[src/rtl/reg_xfer_pkg.sv]
// Shared encodings for the register-block transfer controller: command opcodes,
// controller states and default bus widths.
package reg_xfer_pkg;

   localparam int DATA_W_DEF = 8;
   localparam int ADDR_W_DEF = 3;

   typedef enum logic [1:0] {
      OP_LDI  = 2'd0,
      OP_MOV  = 2'd1,
      OP_RD   = 2'd2,
      OP_SWAP = 2'd3
   } op_e;

   typedef enum logic [2:0] {
      IDLE = 3'd0,
      RD1  = 3'd1,
      RD2  = 3'd2,
      WR1  = 3'd3,
      WR2  = 3'd4,
      RSP  = 3'd5
   } state_e;

endpackage

[src/rtl/reg_xfer_ctrl.sv]
// Command-driven initiator for the 8x8 register block: sequences read/write port
// accesses for LDI, MOV, RD and SWAP. All rf_*/rsp_* outputs are Moore decodes.
module reg_xfer_ctrl
   import reg_xfer_pkg::*;
#(
   parameter int DATA_W = DATA_W_DEF,
   parameter int ADDR_W = ADDR_W_DEF
) (
   input  logic              clk,
   input  logic              rst_n,
   input  logic              cmd_valid,
   output logic              cmd_ready,
   input  logic [1:0]        cmd_op,
   input  logic [ADDR_W-1:0] cmd_src,
   input  logic [ADDR_W-1:0] cmd_dst,
   input  logic [DATA_W-1:0] cmd_imm,
   output logic              rsp_valid,
   input  logic              rsp_ready,
   output logic [DATA_W-1:0] rsp_data,
   output logic              busy,
   output logic              rf_oe,
   output logic [ADDR_W-1:0] rf_oaddr,
   input  logic [DATA_W-1:0] rf_odata,
   output logic              rf_we,
   output logic [ADDR_W-1:0] rf_iaddr,
   output logic [DATA_W-1:0] rf_idata
);

   state_e            state_q, state_d;
   op_e               op_q;
   logic [ADDR_W-1:0] src_q, dst_q;
   logic [DATA_W-1:0] imm_q, tmp_a, tmp_b;
   logic              accept;

   assign cmd_ready = (state_q == IDLE);
   assign busy      = ~cmd_ready;
   assign accept    = cmd_valid & cmd_ready;

   always_ff @(posedge clk or negedge rst_n) begin
      if (!rst_n) begin
         state_q <= IDLE;
         op_q    <= OP_LDI;
         src_q   <= '0;
         dst_q   <= '0;
         imm_q   <= '0;
         tmp_a   <= '0;
         tmp_b   <= '0;
      end else begin
         state_q <= state_d;
         if (accept) begin
            op_q  <= op_e'(cmd_op);
            src_q <= cmd_src;
            dst_q <= cmd_dst;
            imm_q <= cmd_imm;
         end
         // Register block read data is valid in the same cycle rf_oe is driven.
         if (state_q == RD1) tmp_a <= rf_odata;
         if (state_q == RD2) tmp_b <= rf_odata;
      end
   end

   always_comb begin
      state_d   = state_q;
      rf_oe     = 1'b0;
      rf_oaddr  = '0;
      rf_we     = 1'b0;
      rf_iaddr  = '0;
      rf_idata  = '0;
      rsp_valid = 1'b0;
      rsp_data  = '0;
      case (state_q)
         IDLE: begin
            if (cmd_valid) state_d = (op_e'(cmd_op) == OP_LDI) ? WR1 : RD1;
         end
         RD1: begin
            rf_oe    = 1'b1;
            rf_oaddr = src_q;
            if (op_q == OP_RD)        state_d = RSP;
            else if (op_q == OP_SWAP) state_d = RD2;
            else                      state_d = WR1;
         end
         RD2: begin
            rf_oe    = 1'b1;
            rf_oaddr = dst_q;
            state_d  = WR1;
         end
         WR1: begin
            rf_we    = 1'b1;
            rf_iaddr = dst_q;
            rf_idata = (op_q == OP_LDI) ? imm_q : tmp_a;
            state_d  = (op_q == OP_SWAP) ? WR2 : IDLE;
         end
         WR2: begin
            rf_we    = 1'b1;
            rf_iaddr = src_q;
            rf_idata = tmp_b;
            state_d  = IDLE;
         end
         RSP: begin
            rsp_valid = 1'b1;
            rsp_data  = tmp_a;
            if (rsp_ready) state_d = IDLE;
         end
         default: state_d = IDLE;
      endcase
   end

endmodule

[config.mk]
export PLATFORM = asap7
export DESIGN_NAME = reg_xfer_ctrl
export DESIGN_NICKNAME = d
export VERILOG_FILES = /design/src/rtl/reg_xfer_pkg.sv /design/src/rtl/reg_xfer_ctrl.sv
export SDC_FILE = /design/constraint.sdc
export NUM_CORES = 1
export LEC_CHECK = 0
export ABC_AREA = 1
export BUFFER_PORTS_ARGS = -buffer_cell BUFx3_ASAP7_75t_R
export CAP_MARGIN = 5
export CORE_ASPECT_RATIO = 0.6
export CORE_UTILIZATION = 35
export CORNER = WC
export CTS_CLUSTER_SIZE = 24
export DETAILED_ROUTE_END_ITERATION = 6
export PLACE_DENSITY_LB_ADDON = 0.08
export SYNTH_ARGS = -nofsm -noshare
export SYNTH_HDL_FRONTEND = slang
export SYNTH_SLANG_ARGS = --single-unit
[constraint.sdc]
# times in ps, capacitances in fF
create_clock -name clk -period 330 [get_ports clk]
set_input_delay 49.5 -clock clk [delete_from_list [all_inputs] [get_ports clk]]
set_output_delay 49.5 -clock clk [all_outputs]
set_load 5 [all_outputs]
After elaboration in Yosys (flattened, before gate mapping):

Index checks and enable logic that the tools add are counted.

* equality and inequality tests: 9
* mux-type cells: 15
* bitwise gates (word level): 2
* reductions and logical operators: 6

Operators by type and width (number)
* $mux W8: 2
* $pmux W8 S2: 1
* $pmux W3 S5: 1
* $mux W3: 4
* $pmux W3 S2: 2
* $eq A3 B2 Y1 const B: 2
* $eq A3 B3 Y1 const B: 2
* $eq A2 B2 Y1 const B: 2
* $logic_not A2 Y1: 2
* $mux W1: 4
* $ne A2 B2 Y1 const B: 2
* $reduce_or A2 Y1: 2
* $eq A3 B1 Y1 const B: 1
* $logic_not A3 Y1: 1
* $mux W2: 1
* $reduce_and A2 Y1: 1
* $and A1 B1 Y1: 1
* $not A1 Y1: 1

* flip-flop bits (word level): 35
* input port bits: 28
* output and inout bits: 27
* word-level logic and storage cells: 39

Depth between registers and ports, before layout:

Gate-level depths: netlist of the first run.

* depth in word-level cells: 4
* gate-level depth with buffers: 6
* mapped depth without buffers: 5

Worst setup path after synthesis of the first run:

Ideal clock, no wire load.

* kind: reg2out
* start: register state_q[2]
* end: output port rf_iaddr[0]
* arrival time: 319.6 ps
* required time: 280.5 ps
* slack: -39.1 ps
* cell stages (with the launch flop): 4
* buffers on the path: 1
* cell sequence: DFFASRHQNx1 BUFx2 OR3x2 OAI22x1

* word-level cells in the longest chain between the ends: 2
* elaborated cells between the ends (all ways): 3
* classes of those cells: 2 x eq/ne; 1 x mux

Ends and longest elaborated chain
* start: declaration: RTL line reg_xfer_ctrl.sv:29 `state_e state_q, state_d;`
* start signal: assignment: RTL line reg_xfer_ctrl.sv:49 `state_q <= state_d;`
* $eq A3 B3 Y1 / $eq A3 B2 Y1 (equally long branches): RTL line reg_xfer_ctrl.sv:71 `case (state_q)`
* $pmux W3 S2 *: RTL line reg_xfer_ctrl.sv:71
* end: declaration: RTL line reg_xfer_ctrl.sv:25 `output logic [ADDR_W-1:0] rf_iaddr,`

Every way passes the cells marked *; elsewhere a longest branch is shown, timed or not.

Final worst setup path of the first run:

* start: register state_q[1]
* end: output port rf_iaddr[0]

Same word-level chain as after synthesis.

==> summary.md, run 1 <==
| Metric | Value |
|---|---|
| Slew headroom | `a little under half` |
| CTS tree | `built` |
| Synthesis-to-layout area growth | `42.1%` |
| Ys Warns | `1` |
| Wirelength per Cell | `1.75 µm` |
| Pwr dens | `16300 nW/µm²` |
| Internal power | `425 µW` |
| Pleak | `0.579 µW` |
| Req. time, crit path | `between 200 and 300 ps` |
| DRT Pass-1 Iters | `3` |
| Die area | `140 µm²` |
| Pwr Total | `a little under 800 µW` |
| Violated checks | `negative setup slack` |
| Main combinational cell family by area after synthesis | `simple AND/OR/NAND/NOR gates` |
| M2 Use GR | `between 10% and 20%` |
| Fin. max-slew vios | `0` |
| Core Rows | `27` |
| Fmax | `between 2000 and 2500 MHz` |
| Worst Skew | `around 6 ps` |
| Share of cells above drive strength 1 | `a little under half` |
| Share of Yosys cell area claimed by the top area cell type | `39.6%` |
| First-pass GRT wire length | `between 1 and 1.5 mm` |
| GRT Total Usage | `between 7 and 8%` |
| Maximum vdd ir drop | `about 4.5 mV` |
| Synthesized area | `approximately 34 µm²` |
| Sequential element share of the synthesized area | `about two fifths` |
| I/O Buffers | `between 50 and 60` |
| Total grt overflow | `0` |
| Commonest non-fill, non-tap cell in the layout | `BUFx3` |
| Area of the multi-input gates | `between 15 and 20 µm²` |
| Final period util | `135%` |
| Fill cell count | `around 540` |
| CP Capture Type | `output port` |
| Initial core utilization | `between 30% and 40%` |
| Syn Inst Count | `about 250` |
| Routed wire length | `782 µm` |
| Final nets | `approximately 420` |
| M3 GRT Util | `a little over an eighth` |
| Largest area contributor in the netlist | `DFFASRHQNx1` |
| Period minus WS final | `446 ps` |
| Final WS setup | `-116 ps` |
| Gate power share | `65.3%` |
| Area contributors post-synth | `DFFASRHQNx1 40%, OAI21x1 14%, INVx1 5.7%` |
| Iteration-0 DRC Markers | `approximately 60` |
| Critical Path AT | `between 300 and 400 ps` |
| Die Wd | `14.6 µm` |
| Largest net degree at the start of global routing | `36` |
| # DRC | `0` |
| DP HPWL | `between 500 and 600 µm` |
| Reg clk slew, reported paths | `34 ps` |
| Total CTS buffers | `5` |
| Seq pwr share | `between 20% and 30%` |
| Die Ht | `between 9 and 10 µm` |
| Vias in the first global route | `roughly 2600` |
| # Max-Cap Violations | `0` |
| Switch share | `between 40 and 50%` |
| Adder-cell share of the synthesized area | `0%` |
| Startpoint Class | `flop` |
| RSZ-0062 raised after global routing | `true` |
| Core ar. | `91.7 µm²` |
| XOR/XNOR Fraction of Synth Area | `0%` |
| Worst min path class | `primary input to flop` |
| M4 Use GR | `under 10%` |
| Clock buffer depth | `2` |
| CP max FO | `6` |
| Post-route setup TNS | `-3302 ps` |
| CTS Sinks | `35` |
| Sw power | `around 350 µW` |
| IO Pins | `55` |
| Measured slew at the worst slew-check pin | `170 ps` |
| FF+latch count, synth | `35` |
| Vias | `between 2000 and 3000` |
| # H-tree levels | `2` |
| Status | `finished with violations` |
| Crit path kind | `flop to output port` |
| Detail Route Antenna Nets | `0` |
| # setup viols final | `59` |
| Via density | `roughly 5.9` |
| Diodes inserted | `0` |
| Simple-Gate Fraction of Synth Area | `approximately 25%` |
| Commonest cells after routing, fill and taps aside | `47 x BUFx3, 42 x INVx1, 40 x OAI21x1, 40 x BUFx2` |
| Busiest layer in global routing | `M2` |
| Compound-cell area share of the yosys netlist | `22.1%` |
| Worst-Skew Late Latency | `81 ps` |
| Root Buffer | `BUFx4` |
| Clk pwr share | `roughly 7.8%` |
| Final hold violations | `0` |
| Avg Cell Area, Syn | `approximately 0.14 µm²` |
| Post-layout util | `51.9%` |
| GP Congestion | `roughly 0.57` |
| FF+latch area | `between 10 and 15 µm²` |
| Synth cell types | `30` |
## state kept, by name, indices dropped and copies added (netlist names)
signal / flops
src_q: 3
op_q: 2
tmp_a: 8
tmp_b: 8
dst_q: 3
state_q: 3
imm_q: 8
## timing repair
action / in CTS / in global routing
setup buffers: 5 / 2
hold buffers: 25 / 0
endpoints found under the hold margin: 67 / 0
endpoints found under the setup margin: 62 / 62
pin swaps: 6 / 5
cloned: 3 / 1
resized for setup: 33 / 10
## critical path, stage by stage (launching register included)
cell and delay (ps):
DFFASRHQNx1 124, INVx8 23, BUFx12f 30, OR3x2 70
OAI22x1 24, BUFx3 43
## per-stage QoR
stage,instances,hold WS [ps],setup slack (ps),cell area [µm²]
2_1_floorplan,282,21.3,-24.2,36.1
3_5_place_dp,402,79.3,-58.0,42.7
3_3_place_gp,402,78.4,-50.7,42.7
4_1_cts,443,8.13,-117,47.1
5_1_grt,446,8.95,-127,47.6
6_report,446,8.62,-116,47.6
## power by group through the flow
stage               registers, µW  logic [µW]  clock network, µW
floorplan                     207         372                  0
global placement              213         452                  0
detailed placement            213         455                  0
CTS                           209         501               61.8
global route                  212         533               64.7
finish                        209         508               60.6
## cell type report
cell class                 count  share of cell area, %
timing repair buffer         116                   23.8
tie                           35                   3.21
clock inverter                 2                  0.306
sequential                    35                   27.9
clock buffer                   6                   1.22
inverter                      48                   5.11
multi-input combinational    150                   35.2
tap                           54                   3.31
## synth_stat cells, drive strengths merged
cell	instances
DFFASRHQN	35
AND2	9
INV	48
OR3	2
NAND2	26
AOI21	2
BUF	15
NAND3	5
OAI21	40
TIEHI	1
AO21	8
AND3	10
OAI22	6
NOR2	24
OA21	9
OR4	8
## routing by layer
layer / part of all wire (%) / routed length (µm)
M7: 0 / 0
M6: 0 / 0
M5: 5.4 / 42
M4: 7.3 / 57
M3: 44 / 345
M2: 43 / 336
## path summary, 6_finish.rpt
path,startpoint,endpoint,slack [ps],cells past startpoint
setup / recovery,state_q[1],rf_iaddr[0],-116,5
hold / removal,cmd_valid,op_q[1],9,4
setup reg to reg,state_q[1],state_q[0],-45,8
hold reg to reg,imm_q[0],imm_q[0],102,3
max in group asynchronous,rst_n,op_q[0],271,2
min in group asynchronous,rst_n,tmp_a[5],9,2
## kinds of logic after synthesis
family	count (synthesis)
AND/OR/NAND/NOR	84
AO/OA/AOI/OAI	65
buffers and inverters	63
other	1
flip-flops	35
No activity file was read; power rests on OpenSTA's default activity.
==> run 2: changes to the inputs <==
- clock period: 330 -> 495 ps (I/O delays scaled with it)
==> run 2 against run 1 <==
The flow now finishes without violations. Sequential share of layout area rose by 4.6 points. Count of clock-buffer cells in the layout is the same. Via count shrank 8.7%. Die area is the same. Sequential power decreased by 33%. Critical path type unchanged. Highest routed layer unchanged. Clock power down 41%. Critical path depth unchanged. Combinational power decreased by 47%. Flip-flop and latch count unchanged.
==> summary.md, run 2 (same netlist as run 1, synthesis figures left out) <==
| Metric | Value |
|---|---|
| Synthesis-to-layout area growth | `22.1%` |
| Final period util | `97.1%` |
| Maximum vdd ir drop | `roughly 2.6 mV` |
| Period minus WS final | `slightly below 500 ps` |
| Final WS setup | `about 15 ps` |
| Post-Layout Cell Count | `a little under 400` |
| Initial core utilization | `~37%` |
| Die Wd | `between 10 and 15 µm` |
| CP max FO | `11` |
| Die area | `approximately 140 µm²` |
| Final nets | `between 300 and 400` |
| Worst Skew | `between 3 and 4 ps` |
| Core Rows | `27` |
| Worst-Skew Late Latency | `about 80 ps` |
| Vias | `2400` |
| I/O Buffers | `between 50 and 60` |
| Measured slew at the worst slew-check pin | `roughly 180 ps` |
| # DRC | `0` |
| Routed wire length | `between 700 and 800 µm` |
| Clk pwr share | `~8.1%` |
| Slew headroom | `44.7%` |
| # H-tree levels | `2` |
| Fin. max-slew vios | `0` |
| Root Buffer | `BUFx4` |
| CP peak stage delay | `108 ps` |
| Startpoint Class | `flop` |
| Pwr dens | `between 10000 and 15000 nW/µm²` |
| Core ar. | `between 90 and 100 µm²` |
| Placed cell count | `between 300 and 400` |
| Via density | `6.06` |
| Reg clk slew, reported paths | `approximately 31 ps` |
| Internal power | `roughly 230 µW` |
| Gate power share | `between 60% and 70%` |
| Worst hold margin | `roughly 13 ps` |
| Iteration-0 DRC Markers | `68` |
| Commonest cells after routing, fill and taps aside | `56 x BUFx3, 43 x INVx1, 40 x OAI21x1` |
| Total grt overflow | `0` |
| Vias in the first global route | `2296` |
| RSZ-0062 raised after global routing | `false` |
| GRT Total Usage | `between 6 and 7%` |
| CTS Sinks | `35` |
| Crit path kind | `flop to output port` |
| GP Congestion | `around 0.55` |
| Post-route setup TNS | `0 ps` |
| Worst min path class | `primary input to asynchronous set/reset pin` |
| # Max-Cap Violations | `0` |
| Pleak | `around 0.42 µW` |
| Crit-path leading delay family | `buffers and inverters` |
| # setup viols final | `0` |
| Biggest regs | `imm_q: 8 flops, tmp_a: 8 flops, tmp_b: 8 flops` |
| Req. time, crit path | `421 ps` |
| Commonest non-fill, non-tap cell in the layout | `BUFx3` |
| Detail Route Antenna Nets | `0` |
| CP Capture Type | `output port` |
| IO Pins | `55` |
| Die Ht | `9.58 µm` |
| CTS tree | `built` |
| DP HPWL | `roughly 550 µm` |
| CP Cell Sequence | `INVx3 -> BUFx2 -> OR3x2 -> OAI22x1 -> BUFx3` |
| Seq pwr share | `31.5%` |
| Critical Path AT | `roughly 410 ps` |
| Sw power | `between 200 and 250 µW` |
| Share of cells above drive strength 1 | `31.3%` |
| Worst Path Buf+Inv | `3` |
| Diodes inserted | `0` |
| Final hold violations | `0` |
| Switch share | `roughly 47%` |
| Wirelength per Cell | `1.81 µm` |
| Slowest cell on crit path | `DFFASRHQNx1` |
| Status | `finished clean` |
| First-pass GRT wire length | `roughly 1.1 mm` |
| Largest net degree at the start of global routing | `36` |
| Pre-CTS WS | `57.6 ps` |
| Clock buffer depth | `2` |
| Fmax | `2080 MHz` |
| Total CTS buffers | `5` |
| DRT Pass-1 Iters | `3` |
run 2: cell types whose count changed in the layout (fill, tap and decap cells not counted), sizes merged:
cell,delta
INV,-2
BUF,-47
NOR2,-1
run 2: timing repair:
action	CTS	global route
hold buffers	0	0
resized for setup	3	2
setup buffers	2	2
setup endpoints to repair	17	11
run 2: power by group through the flow:
stage	clock network [µW]	registers, µW	logic (µW)
after detailed placement	0	143	265
after global placement	0	143	265
final	36.0	141	270
after floorplan	0	138	235
after global routing	39.0	143	283
after CTS	37.1	141	269
run 2: stage by stage:
| step | cell area, µm² | total power [µW] | utilization, % |
|---|---|---|---|
| 6_report | 40.9 | 446 | 44.6 |
| 2_1_floorplan | 35.0 | 373 | - |
| 3_5_place_dp | 39.9 | 408 | 43.6 |
| 4_1_cts | 40.8 | 447 | 44.4 |
| 3_3_place_gp | 39.9 | 408 | 43.6 |
| 5_1_grt | 40.9 | 465 | 44.6 |
run 2: cell type report:
cell class / count / area [µm²]
Inverter: 48 / 2.25
Multi-Input combinational cell: 149 / 15.8
Tap cell: 54 / 1.57
Sequential cell: 35 / 13.3
Fill cell: 525 / 50.8
Clock buffer: 6 / 0.583
Timing Repair Buffer: 69 / 5.93
Tie cell: 35 / 1.53
run 2: layer usage:
layer | up-vias | track usage (%) | wire (µm)
M1 | 935 | - | -
M2 | 1295 | 16.3 | 314
M3 | 121 | 11.5 | 315
M4 | 49 | 2.73 | 53
M5 | 0 | 2.38 | 34
M6 | 0 | 0 | 0
M7 | - | 0 | 0
run 2: path summary, 6_finish.rpt:
check                           startpoint           to  slack [ps]  cells after the start
worst max-delay path            state_q[0]  rf_iaddr[1]          15                      5
worst min-delay path                 rst_n     tmp_a[5]          13                      1
worst max register to register  state_q[0]     tmp_b[7]          79                      5
worst min register to register    imm_q[5]     imm_q[5]         103                      3
max in group asynchronous            rst_n     src_q[1]         431                      1
min in group clk                cmd_dst[0]     dst_q[0]          16                      3
